**src/rtl/ff_bank_multimode.sv**
```systemverilog
// ff_bank_multimode
//   A bank of WIDTH independent flip-flops that share one clock and one reset.
//   A run-time mode selects SR, JK, D or T behaviour for the whole bank, and
//   each bit has its own enable. When an SR-mode bit sees S=R=1, a fixed
//   policy resolves it, so the state never becomes X. These events are flagged
//   for one cycle and counted by a saturating counter for diagnostics.
//
// Parameters
//   WIDTH        number of flip-flop channels (>=1)
//   SR11_POLICY  SR-mode S=R=1 resolution: 0 hold, 1 force 0, 2 force 1
//   RESET_VAL    value loaded into q on reset
//   CNT_W        width of the conflict counter (>=1)
//
// Ports
//   clk           in   rising-edge clock
//   rst           in   asynchronous active-low reset
//   mode          in   2'b00 SR, 2'b01 JK, 2'b10 D, 2'b11 T
//   en            in   per-bit enable, 0 holds the bit
//   a             in   S / J / D / T input per bit
//   b             in   R / K input per bit (ignored in D and T)
//   clr_cnt       in   synchronous clear of conflict_cnt
//   q             out  flip-flop state
//   qbar          out  registered complement of q
//   conflict      out  an SR S=R=1 occurred on an enabled bit at the last edge
//   conflict_cnt  out  saturating count of edges with a conflict
module ff_bank_multimode #(
  parameter int               WIDTH       = 8,
  parameter int               SR11_POLICY = 0,
  parameter logic [WIDTH-1:0] RESET_VAL   = '0,
  parameter int               CNT_W       = 8
) (
  input  logic             clk,
  input  logic             rst,
  input  logic [1:0]       mode,
  input  logic [WIDTH-1:0] en,
  input  logic [WIDTH-1:0] a,
  input  logic [WIDTH-1:0] b,
  input  logic             clr_cnt,
  output logic [WIDTH-1:0] q,
  output logic [WIDTH-1:0] qbar,
  output logic             conflict,
  output logic [CNT_W-1:0] conflict_cnt
);

  typedef enum logic [1:0] {
    MODE_SR = 2'b00,
    MODE_JK = 2'b01,
    MODE_D  = 2'b10,
    MODE_T  = 2'b11
  } mode_e;

  logic [WIDTH-1:0] q_q, q_d;
  logic [WIDTH-1:0] qbar_q;
  logic             conflict_q, conflict_d;
  logic [CNT_W-1:0] cnt_q, cnt_d;
  logic [WIDTH-1:0] srSet, srClr, srBoth;

  // Next state for the whole bank. Enable masking is folded into each mode's
  // expression so disabled bits always keep q_q. In SR mode the S=R=1 bits are
  // folded into either the set or the clear mask, depending on the policy;
  // with the hold policy they appear in neither mask, so they keep their value.
  always_comb begin
    q_d    = q_q;
    srBoth = en & a & b;
    srSet  = en & a & ~b;
    srClr  = en & ~a & b;
    if (SR11_POLICY == 1) begin
      srClr = srClr | srBoth;
    end else if (SR11_POLICY == 2) begin
      srSet = srSet | srBoth;
    end
    case (mode_e'(mode))
      MODE_SR: q_d = (q_q & ~srClr) | srSet;
      MODE_JK: q_d = (en & ((a & ~q_q) | (~b & q_q))) | (~en & q_q);
      MODE_D:  q_d = (en & a) | (~en & q_q);
      MODE_T:  q_d = q_q ^ (en & a);
      default: q_d = q_q;
    endcase
  end

  // The conflict flag reflects only the current edge. The counter clear takes
  // priority over an increment, and the counter sticks at all-ones instead of
  // wrapping.
  always_comb begin
    conflict_d = (mode_e'(mode) == MODE_SR) && (|srBoth);
    cnt_d      = cnt_q;
    if (clr_cnt) begin
      cnt_d = '0;
    end else if (conflict_d && (cnt_q != {CNT_W{1'b1}})) begin
      cnt_d = cnt_q + 1'b1;
    end
  end

  // qbar has its own register, loaded from ~q_d, so it changes on the same
  // edge as q and stays an exact complement, including through reset.
  always_ff @(posedge clk or negedge rst) begin
    if (!rst) begin
      q_q        <= RESET_VAL;
      qbar_q     <= ~RESET_VAL;
      conflict_q <= 1'b0;
      cnt_q      <= '0;
    end else begin
      q_q        <= q_d;
      qbar_q     <= ~q_d;
      conflict_q <= conflict_d;
      cnt_q      <= cnt_d;
    end
  end

  assign q            = q_q;
  assign qbar         = qbar_q;
  assign conflict     = conflict_q;
  assign conflict_cnt = cnt_q;

endmodule

```
**config.mk**
```make
export PLATFORM = asap7
export DESIGN_NAME = ff_bank_multimode
export DESIGN_NICKNAME = d
export VERILOG_FILES = /design/src/rtl/ff_bank_multimode.sv
export SDC_FILE = /design/constraint.sdc
export NUM_CORES = 1
export LEC_CHECK = 0
export ABC_AREA = 0
export BUFFER_PORTS_ARGS = -buffer_cell BUFx2_ASAP7_75t_R
export CORE_MARGIN = 2
export CORE_UTILIZATION = 45
export CORNER = BC
export CTS_CLUSTER_DIAMETER = 5
export DETAILED_ROUTE_END_ITERATION = 8
export PLACE_DENSITY = 0.71
export SLEW_MARGIN = 20
export SYNTH_ARGS = -nofsm -noshare
export SYNTH_HDL_FRONTEND = slang
export SYNTH_SLANG_ARGS = --single-unit
```
**constraint.sdc**
```tcl
# times in ps, capacitances in fF
create_clock -name clk -period 228 [get_ports clk]
set_input_delay 34.2 -clock clk [delete_from_list [all_inputs] [get_ports clk]]
set_output_delay 34.2 -clock clk [all_outputs]
set_load 1 [all_outputs]
```
======== Word level (Yosys, flattened, before mapping) ========
Index checks and enable logic that the tools add are counted.
cells by class
  shift-type cells ........................ 0
  add/sub/neg operators ................... 1
  multipliers ............................. 0
  $lt $le $gt $ge ......................... 0
  equality and inequality tests ........... 4
  mux-type cells .......................... 3
  reductions and logical operators ........ 5
  bitwise operators ....................... 21
  div/mod/pow operators ................... 0
operator list
  cell                                           number
  bitwise AND 8 bit                              10
  NOT 8 bit                                      6
  OR 8 bit                                       4
  case mux 8 bit (4 select lines)                1
  2-to-1 mux 8 bit                               2
  adder 8 x 1 -> 8 bit, second input constant    1
  != test 8 bit, second input constant           1
  OR reduction 8 bit                             1
  bitwise XOR 8 bit                              1
  == test 2 bit, second input constant           2
  == test 2 x 1 -> 1 bit, second input constant  1
  logical AND 1 bit                              2
  zero test 2 bit                                1
  nonzero test 2 bit                             1
word-level totals
  register bits after elaboration ......... 25
  logic and storage cells ................. 38
  bits in writable memories ............... 0
  latch bits .............................. 0
  output and inout port bits .............. 25
  bits of input ports ..................... 29
  bits in read-only memories .............. 0
  memories ................................ 0

======== Logic depth before layout (Yosys ltp) ========
Gate-level depths: netlist of run 1.
  word-level depth ........................ 8
  depth in mapped cells ................... 5
  mapped depth without buffers ............ 4

======== Worst setup path before layout of run 1 ========
Ideal clock, no wire load.
  path kind ............................... register to register
  start point ............................. register cnt_q[5], in the netlist conflict_cnt[5]
  end point ............................... register cnt_q[4], in the netlist conflict_cnt[4]
  setup slack ............................. 53.3 ps
  clock period less this slack ............ 174.7 ps
  required time ........................... 213.2 ps
  setup time .............................. 14.8 ps
  data arrival time ....................... 159.9 ps
  stages on the path, launching flop included .. 6
  path buffers ............................ 1
  cell sequence ........................... DFFASRHQNx1 -> BUFx2 -> OR4x1 -> OR3x1 -> NAND3x2 -> AND3x2
on the way
  cells in the longest elaborated chain, start to end .. 3
RTL lines
  element                       line  RTL
  from (decl)                   55    logic [CNT_W-1:0] cnt_q, cnt_d;
  from (signal assigned)        106   cnt_q <= cnt_d;
  != test 8 bit                 89    end else if (conflict_d && (cnt_q != {CNT_W{1'b1}})) begin
  logical AND 1 bit             89
  nonzero test 2 bit (no line)  n/a
No other way between the ends.
A chain may end at the register's enable or synchronous reset.

======== Final worst setup path of run 1 ========
  start point ............................. register cnt_q[1], in the netlist conflict_cnt[1]
  end point ............................... register cnt_q[4], in the netlist conflict_cnt[4]
on the way
  cells in the longest elaborated chain, start to end .. 3
  elaborated cells between the ends (all ways) .. 6
  classes of those cells .................. add/sub: 1; eq/ne: 1; mux: 2; reduce/logical: 2
RTL lines
  element                                                        line
  adder 8 x 1 -> 8 bit / != test 8 bit (equally long branches)   90, 89
  2-to-1 mux 8 bit / logical AND 1 bit (equally long branches)   89
  2-to-1 mux 8 bit / nonzero test 2 bit (equally long branches)  n/a
Parallel ways exist; a longest one is shown, timed or not. The select of a mux whose other input is x is not followed.

==> impl_metrics.csv, run 1 <==
group,metric,value,unit
sta,period_minus_slack,181,ps
floorplanning,rows,27,
layout,nets,300,
layout,syn2layout_area_growth,23.4,%
critical_path,r2r_cells,4,
layout,antenna_cells,0,
critical_path,worst-path-stages,4,
clock_network,cts_hold_buffers,0,
grt,grt_usage,0.0534,
logic_synthesis,netlist_area,26.1,um^2
logic_synthesis,ys_warn_count,1,
floorplanning,die_area,135,um^2
sta,tns,0,ps
critical_path,required,254,ps
sta,slew_viol_final,0,
layout,mostFrequentLayoutCell,"BUFx2",
layout,seqCellArea,9.48,um^2
critical_path,end_kind,"flip-flop",
clock_network,insertion_delay,37,ps
detailed_routing,wl_per_cell,1.85,um
detailed_routing,wl_m3,271,um
placement,routabilityCongestion,0.566,
sta,hold_viol,0,
grt,grt_max_degree,26,
grt,grt_overflow,0,
sta,finalCritPeriodShare,0.794,
clock_network,numCtsBuffers,3,
clock_network,cts_root_buf,"BUFx2",
floorplanning,coreArea,55.1,um^2
detailed_routing,drcViolationCount,0,
grt,grt_first_pass_wirelength,957,um
power_and_ir_drop,irDropWorstVdd,3240,uV
detailed_routing,drt-initial-drc-count,60,
power_and_ir_drop,p_leak,0.0139,uW
logic_synthesis,ys_seq_area_frac,0.363,
critical_path,path_cells,"OR3x1, OR3x1, NAND3x2, AND3x2",
detailed_routing,ant_nets,0,
detailed_routing,vias,2167,
sta,clock_skew,3.17,ps
critical_path,critPathKind,"flip-flop to flip-flop",
critical_path,r2r-start,"conflict_cnt[1]$_DFFE_PN0P_",
clock_network,clock_sinks,25,
detailed_routing,routed.top_layer,"M5",
logic_synthesis,syn_avg_cell_area,0.134,um^2
flow_run,drv_cap,0,
critical_path,startpoint_type,"flip-flop",
layout,multi_input_area,13.8,um^2
floorplanning,ioPinCount,54,
logic_synthesis,yosys_register_bits,25,
floorplanning,die_y,11.6,um
critical_path,slowest_stage,"DFFASRHQNx1",
critical_path,cp.arrival,208,ps
critical_path,crit_fanout,7,
clock_network,clkTransAtPathRegs,32,ps
sta,slew_headroom,0.703,
logic_synthesis,synthFlopType,"DFFASRHQNx1",
critical_path,slowest_delay,65,ps
min_path,worstHoldPathType,"input port to asynchronous set/reset pin",
placement,port_buffers,53,
floorplanning,start_util,0.473,
detailed_routing,totalWireLength,601,um
critical_path,cp_top_family,"simple AND/OR/NAND/NOR gates",
critical_path,crit_start,"conflict_cnt[1]$_DFFE_PN0P_",
sta,setup_viol,0,
logic_synthesis,ys_async_sr_fraction,1.00,
clock_network,cts_resized,0,
sta,fmax,5.52,GHz
critical_path,cp_common_cell,"OR3x1",
detailed_routing,firstDrtPassIters,3,
placement,hpwl,478,um
detailed_routing,m2_length,239,um
detailed_routing,via_per_inst,6.69,
layout,final_cell_mix,"57 x BUFx2, 44 x INVx1, 25 x DFFASRHQNx1, 25 x TIEHIx1, 19 x NAND2x1",
grt,grt_pass1_vias,1965,
layout,nFillCells,330,
logic_synthesis,synth_cells,195,
clock_network,cts_buffer_depth,2,
logic_synthesis,yosysUniqueCellTypes,34,
detailed_routing,route.m4.wl,55,um
sta,rsz0062_at_grt,"false",
floorplanning,die_w,11.6,um
layout,utilization,0.584,
clock_network,cts_max_level,1,
sta,tightest_slew,95.0,ps
layout,drive_gt1_frac,0.296,
power_and_ir_drop,powerDensity,12600,nW/um^2
clock_network,cts_tree,"built",
clock_network,postCtsSetupBuffers,0,
outcome,status,"finished clean",
critical_path,path_buf_inv,0,
-- synth_stat cells, types with 3 or more instances --
cell type / instances / area (um^2)
NAND2x1: 19 / 1.66
AND3x1: 10 / 0.875
AO33x2: 4 / 0.583
AND3x2: 3 / 0.306
OAI21x1: 9 / 1.05
INVx1: 44 / 1.92
AOI221x1: 8 / 1.63
OA21x2: 3 / 0.306
AO221x1: 8 / 1.17
NOR2x1: 3 / 0.262
NOR3x1: 3 / 0.481
DFFASRHQNx1: 25 / 9.48
OR3x1: 9 / 0.787
BUFx2: 6 / 0.437
AO32x1: 8 / 0.933
AO21x1: 10 / 0.875
-- through the flow --
| stage | std cells | hold WS (ps) | area, um^2 | setup WS, ps | total power, uW |
|---|---|---|---|---|---|
| floorplan | 219 | 8.41 | 27.1 | 53.3 | 284 |
| CTS | 324 | 3.02 | 32.2 | 48.0 | 410 |
| global route | 324 | 0.918 | 32.2 | 43.4 | 425 |
| detailed placement | 320 | 46.2 | 31.9 | 32.8 | 338 |
| finish | 324 | 2.70 | 32.2 | 46.9 | 407 |
| global placement | 320 | 45.9 | 31.9 | 33.8 | 337 |
-- report_power, final --
part	switching, uW	leakage [uW]	internal [uW]
Clock	50.0	0.000174	23.6
Sequential	19.5	0.00281	155
Combinational	86.2	0.0109	72.2
-- sequential cells by signal (all words and copies together), names as in the netlist --
| register | count |
|---|---|
| conflict_cnt | 8 |
| q | 8 |
| qbar | 8 |
| conflict | 1 |
-- cell families (layout without fill, tap and decap cells) --
kind of cell / after synthesis / in the layout / synth area share
buffers and inverters: 52 / 103 / 0.106
flip-flops: 25 / 25 / 0.363
AO/OA/AOI/OAI: 58 / 58 / 0.304
other: 1 / 25 / 0.00168
AND/OR/NAND/NOR: 59 / 59 / 0.225
-- layout make-up --
cell class | count | area share
timing repair buffer | 55 | 0.125
tap | 54 | 0.0489
multi-input combinational | 117 | 0.428
inverter | 44 | 0.0598
sequential | 25 | 0.294
tie | 25 | 0.0340
clock buffer | 4 | 0.00906
-- final timing paths --
check / slack [ps] / to
worst max-delay path: 47 / conflict_cnt[4]$_DFFE_PN0P_
worst min-delay path: 3 / q[5]$_DFF_PN0_
worst max register to register: 47 / conflict_cnt[4]$_DFFE_PN0P_
worst min register to register: 53 / conflict_cnt[6]$_DFFE_PN0P_
max in group asynchronous: 175 / qbar[4]$_DFF_PN1_
min in group clk: 3 / conflict_cnt[6]$_DFFE_PN0P_
-- per-layer routing --
metal | vias up | track usage
M7 | - | 0
M6 | 0 | 0
M5 | 0 | 0.0232
M4 | 30 | 0.0194
M3 | 137 | 0.0994
M2 | 1179 | 0.119
M1 | 821 | -
Note: power is estimated with default switching activity, not from simulation.
==> run 2, diff against run 1 <==
==> constraint.sdc (replaced) <==
# times in ps, capacitances in fF
create_clock -name clk -period 170 [get_ports clk]
set_input_delay 25.5 -clock clk [delete_from_list [all_inputs] [get_ports clk]]
set_output_delay 25.5 -clock clk [all_outputs]
set_load 1 [all_outputs]
==> impl_metrics.csv, run 2 (same netlist as run 1, synthesis figures left out) <==
group,metric,value,unit
power_and_ir_drop,power_switching,217,uW
critical_path,cp.arrival,190,ps
clock_network,clock_sinks,25,
detailed_routing,via_per_inst,6.42,
critical_path,end_kind,"flip-flop",
sta,finalCritPeriodShare,0.969,
critical_path,required,196,ps
grt,grt_first_pass_wirelength,1010,um
detailed_routing,route.m4.wl,71,um
layout,final_cell_mix,"58 x BUFx2, 44 x INVx1, 32 x BUFx3",
sta,tightest_slew,92.4,ps
power_and_ir_drop,pwr-share-clk,0.222,
sta,period_minus_slack,165,ps
floorplanning,start_util,0.473,
sta,clock_skew,3.39,ps
clock_network,cts_root_buf,"BUFx2",
detailed_routing,drcViolationCount,0,
power_and_ir_drop,powerDensity,17000,nW/um^2
sta,slew_headroom,0.711,
flow_run,drv_cap,0,
placement,routabilityCongestion,0.551,
detailed_routing,ant_nets,0,
detailed_routing,wl_m3,300,um
detailed_routing,m2_length,229,um
floorplanning,ioPinCount,54,
critical_path,critPathKind,"flip-flop to flip-flop",
sta,rsz0062_at_grt,"false",
detailed_routing,wl_per_cell,1.76,um
detailed_routing,vias,2298,
critical_path,startpoint_type,"flip-flop",
floorplanning,rows,27,
power_and_ir_drop,power_frac_seq,0.386,
grt,grt_usage,0.0555,
grt,grt_overflow,0,
floorplanning,coreArea,55.1,um^2
clock_network,cts_tree,"built",
detailed_routing,drt-initial-drc-count,73,
outcome,status,"finished clean",
clock_network,cts_buffer_depth,2,
sta,tns,0,ps
clock_network,cts_max_level,1,
placement,hpwl,502,um
detailed_routing,totalWireLength,631,um
layout,drive_gt1_frac,0.378,
grt,grt_pass1_vias,2087,
layout,nets,334,
layout,final_area,35.4,um^2
floorplanning,die_y,11.6,um
layout,mostFrequentLayoutCell,"BUFx2",
sta,fmax,6.07,GHz
power_and_ir_drop,internal_power,387,uW
power_and_ir_drop,p_sw_frac,0.359,
placement,place_area,34.6,um^2
layout,antenna_cells,0,
critical_path,slowest_stage,"DFFASRHQNx1",
floorplanning,die_w,11.6,um
min_path,worstHoldPathType,"input port to asynchronous set/reset pin",
power_and_ir_drop,combPwrFrac,0.391,
placement,port_buffers,53,
power_and_ir_drop,p_leak,0.0174,uW
critical_path,crit_fanout,3,
sta,slew_viol_final,0,
clock_network,clkTransAtPathRegs,31,ps
critical_path,path_cells,"OR4x1, OR3x2, NAND3x2, AND3x2",
clock_network,numCtsBuffers,3,
clock_network,insertion_delay,37,ps
sta,hold_viol,0,
grt,grt_max_degree,26,
detailed_routing,firstDrtPassIters,4,
floorplanning,die_area,135,um^2
sta,setup_viol,0,
layout,syn2layout_area_growth,35.8,%
power_and_ir_drop,irDropWorstVdd,4380,uV
critical_path,slowest_delay,52,ps
-- run 2: per-layer routing --
| metal | track usage | up-vias | part of all wire |
|---|---|---|---|
| M7 | 0 | - | 0 |
| M6 | 0 | 0 | 0 |
| M5 | 0.0202 | 0 | 0.048 |
| M4 | 0.0167 | 33 | 0.11 |
| M3 | 0.110 | 152 | 0.48 |
| M2 | 0.123 | 1224 | 0.36 |
| M1 | - | 889 | - |
-- run 2: worst max-delay path, delay by kind of cell, from the launching register on --
family / cells / cell delay, ps
flip-flops: 1 / 52
AND/OR/NAND/NOR: 4 / 100
-- run 2: metrics by stage --
stage | hold WS [ps] | setup slack (ps) | util | power, uW | instances
3_3_place_gp | 37.4 | 2.55 | 0.627 | 472 | 349
3_5_place_dp | 37.4 | 1.66 | 0.627 | 474 | 349
6_report | 5.55 | 5.32 | 0.643 | 604 | 358
2_1_floorplan | -0.292 | 0.956 | - | 382 | 219
4_1_cts | 5.13 | 3.70 | 0.638 | 605 | 355
5_1_grt | 4.21 | 1.37 | 0.643 | 626 | 358
-- run 2: area by class of cell --
class                      instances  area [um^2]
tie                               25         1.09
timing repair buffer              89         7.10
tap                               54         1.57
sequential                        25         9.48
fill                             324         19.7
clock buffer                       4        0.452
inverter                          44         1.92
multi-input combinational        117         13.8
-- run 2: final timing paths --
kind                       cells past startpoint  slack (ps)                           to                        start
hold / removal                                 2           6  conflict_cnt[2]$_DFFE_PN0P_                          rst
min in group clk                               3           6  conflict_cnt[6]$_DFFE_PN0P_                      clr_cnt
max in group asynchronous                      2         117            qbar[6]$_DFF_PN1_                          rst
setup / recovery                               4           5  conflict_cnt[4]$_DFFE_PN0P_  conflict_cnt[3]$_DFFE_PN0P_
setup reg to reg                               4           5  conflict_cnt[4]$_DFFE_PN0P_  conflict_cnt[3]$_DFFE_PN0P_
hold reg to reg                                2          59  conflict_cnt[6]$_DFFE_PN0P_  conflict_cnt[6]$_DFFE_PN0P_
-- run 2: power groups by stage --
stage | clock, uW | sequential (uW) | combinational (uW)
after global routing | 141 | 236 | 249
after CTS | 135 | 233 | 237
after detailed placement | 0 | 238 | 236
final | 134 | 233 | 236
after floorplan | 0 | 236 | 146
after global placement | 0 | 238 | 234
-- run 2: what timing repair did --
item	4_1_cts	5_1_grt
setup endpoints to repair	0	2
hold buffers	2	0
hold endpoints to repair	18	0
resized for setup	0	0
setup buffers	0	3
==> run 3, diff against run 2 <==
--- a/config.mk
+++ b/config.mk
@@ -7,7 +7,6 @@
 export LEC_CHECK = 0
 export ABC_AREA = 0
 export BUFFER_PORTS_ARGS = -buffer_cell BUFx2_ASAP7_75t_R
-export CORE_MARGIN = 2
 export CORE_UTILIZATION = 45
 export CORNER = BC
 export CTS_CLUSTER_DIAMETER = 5
==> constraint.sdc (replaced) <==
# times in ps, capacitances in fF
create_clock -name clk -period 200 [get_ports clk]
set_input_delay 30 -clock clk [delete_from_list [all_inputs] [get_ports clk]]
set_output_delay 30 -clock clk [all_outputs]
set_load 1 [all_outputs]
==> impl_metrics.csv, run 3 (same netlist as run 1, synthesis figures left out) <==
group,metric,value,unit
critical_path,critPathKind,"flip-flop to flip-flop",
floorplanning,die_w,9.61,um
detailed_routing,wl_per_cell,1.66,um
layout,drive_gt1_frac,0.319,
sta,period_minus_slack,179,ps
critical_path,crit_start,"conflict_cnt[4]$_DFFE_PN0P_",
grt,grt_pass1_vias,1919,
placement,dpl.cell_count,325,
detailed_routing,via_per_inst,6.63,
sta,tns,0,ps
clock_network,cts_root_buf,"BUFx2",
placement,place_ws,10.3,ps
layout,antenna_cells,0,
layout,stdcell_count,333,
min_path,hp-start,"a[1]",
floorplanning,ioPinCount,54,
sta,hold_viol,0,
floorplanning,rows,27,
critical_path,r2r-start,"conflict_cnt[4]$_DFFE_PN0P_",
detailed_routing,totalWireLength,554,um
critical_path,r2r_slack,21,ps
min_path,worstHoldPathType,"input port to flip-flop",
critical_path,startpoint_type,"flip-flop",
placement,routabilityCongestion,0.534,
critical_path,r2r_cells,4,
floorplanning,coreArea,55.1,um^2
clock_network,cts_max_level,1,
critical_path,end_kind,"flip-flop",
clock_network,cts_buffer_depth,2,
sta,fmax,5.60,GHz
grt,grt_usage,0.0742,
clock_network,postCtsSetupBuffers,0,
critical_path,crit_fanout,4,
sta,rsz0062_at_grt,"false",
sta,slew_viol_final,0,
detailed_routing,wl_m3,250,um
clock_network,cts_tree,"built",
detailed_routing,m2_length,214,um
floorplanning,die_area,92.4,um^2
sta,finalWorstSetupSlack,21.4,ps
placement,port_buffers,53,
floorplanning,die_y,9.61,um
detailed_routing,vias,2207,
floorplanning,start_util,0.473,
detailed_routing,ant_nets,0,
clock_network,clkTransAtPathRegs,33,ps
sta,tightest_slew,95.6,ps
power_and_ir_drop,p_leak,0.0148,uW
grt,grt_max_degree,26,
detailed_routing,route.m4.wl,58,um
clock_network,numCtsBuffers,3,
detailed_routing,drcViolationCount,0,
grt,grt_first_pass_wirelength,870,um
layout,syn2layout_area_growth,26.8,%
clock_network,clock_sinks,25,
sta,finalCritPeriodShare,0.893,
layout,nets,309,
detailed_routing,drt-initial-drc-count,58,
layout,mostFrequentLayoutCell,"BUFx2",
critical_path,cp.arrival,206,ps
sta,setup_viol,0,
outcome,status,"finished clean",
power_and_ir_drop,irDropWorstVdd,4390,uV
clock_network,insertion_delay,37,ps
min_path,hold_end,"qbar[1]$_DFF_PN1_",
critical_path,timing.rr.end,"conflict_cnt[4]$_DFFE_PN0P_",
layout,final_cell_mix,"60 x BUFx2, 44 x INVx1, 25 x DFFASRHQNx1, 25 x TIEHIx1, 19 x NAND2x1",
detailed_routing,firstDrtPassIters,2,
critical_path,required,227,ps
min_path,worstHoldPathCells,2,
placement,hpwl,431,um
layout,nFillCells,330,
grt,grt_overflow,0,
sta,clock_skew,3.14,ps
power_and_ir_drop,powerDensity,15000,nW/um^2
sta,slew_headroom,0.701,
flow_run,drv_cap,0,
==> run 3: cell count changes in the layout (fill, tap and decap cells not counted) <==
| cell | previous run | this run |
|---|---|---|
| BUFx2 | 58 | 60 |
| BUFx3 | 32 | 7 |
| OR3x2 | 2 | 1 |
| OR3x1 | 8 | 9 |
| BUFx6f | 2 | 0 |
==> run 3: layout make-up <==
type	count	area, um^2	share of cell area
Clock buffer	4	0.452	0.0137
Inverter	44	1.92	0.0582
Multi-Input combinational cell	117	13.8	0.417
Sequential cell	25	9.48	0.286
Tap cell	54	1.57	0.0476
Tie cell	25	1.09	0.0331
Timing Repair Buffer	64	4.77	0.144
==> run 3: how the worst max path moves through the flow <==
stage / cells past startpoint / end
2_1_floorplan: 5 / conflict_cnt[4]$_DFFE_PN0P_
3_3_place_gp: 5 / conflict_cnt[2]$_DFFE_PN0P_
3_5_place_dp: 5 / conflict_cnt[3]$_DFFE_PN0P_
4_1_cts: 4 / conflict_cnt[4]$_DFFE_PN0P_
5_1_grt: 4 / conflict_cnt[4]$_DFFE_PN0P_
6_report: 4 / conflict_cnt[4]$_DFFE_PN0P_
==> run 3: through the flow <==
stage                     area [um^2]  total power, uW  hold slack [ps]  utilization
after floorplan                  27.1              324             4.21            -
after global placement           32.3              385             41.6        0.587
after detailed placement         32.3              386             41.7        0.587
after CTS                        32.9              499           0.0883        0.598
after global routing             33.1              515             1.34        0.600
final                            33.1              498             2.20        0.600
==> run 3: power breakdown <==
part | leakage (uW) | internal, uW | switching, uW
sequential | 0.00281 | 177 | 21.6
clock | 0.000359 | 54.7 | 60.2
combinational | 0.0116 | 85.2 | 98.8
total | 0.0148 | 317 | 181
==> run 3: timing repair <==
item,4_1_cts,5_1_grt
hold endpoints to repair,2,2
resized for setup,0,0
hold buffers,2,2
==> run 3: metal layers <==
layer / part of all wire / GRT usage
M2: 0.39 / 0.175
M3: 0.45 / 0.137
M4: 0.10 / 0.0224
M5: 0.054 / 0.0305
M6: 0 / 0
M7: 0 / 0
==> run 3: critical path, stage by stage (launching register included) <==
cell,delay (ps)
DFFASRHQNx1,57
OR4x1,36
OR3x1,34
NAND3x2,18
AND3x2,22
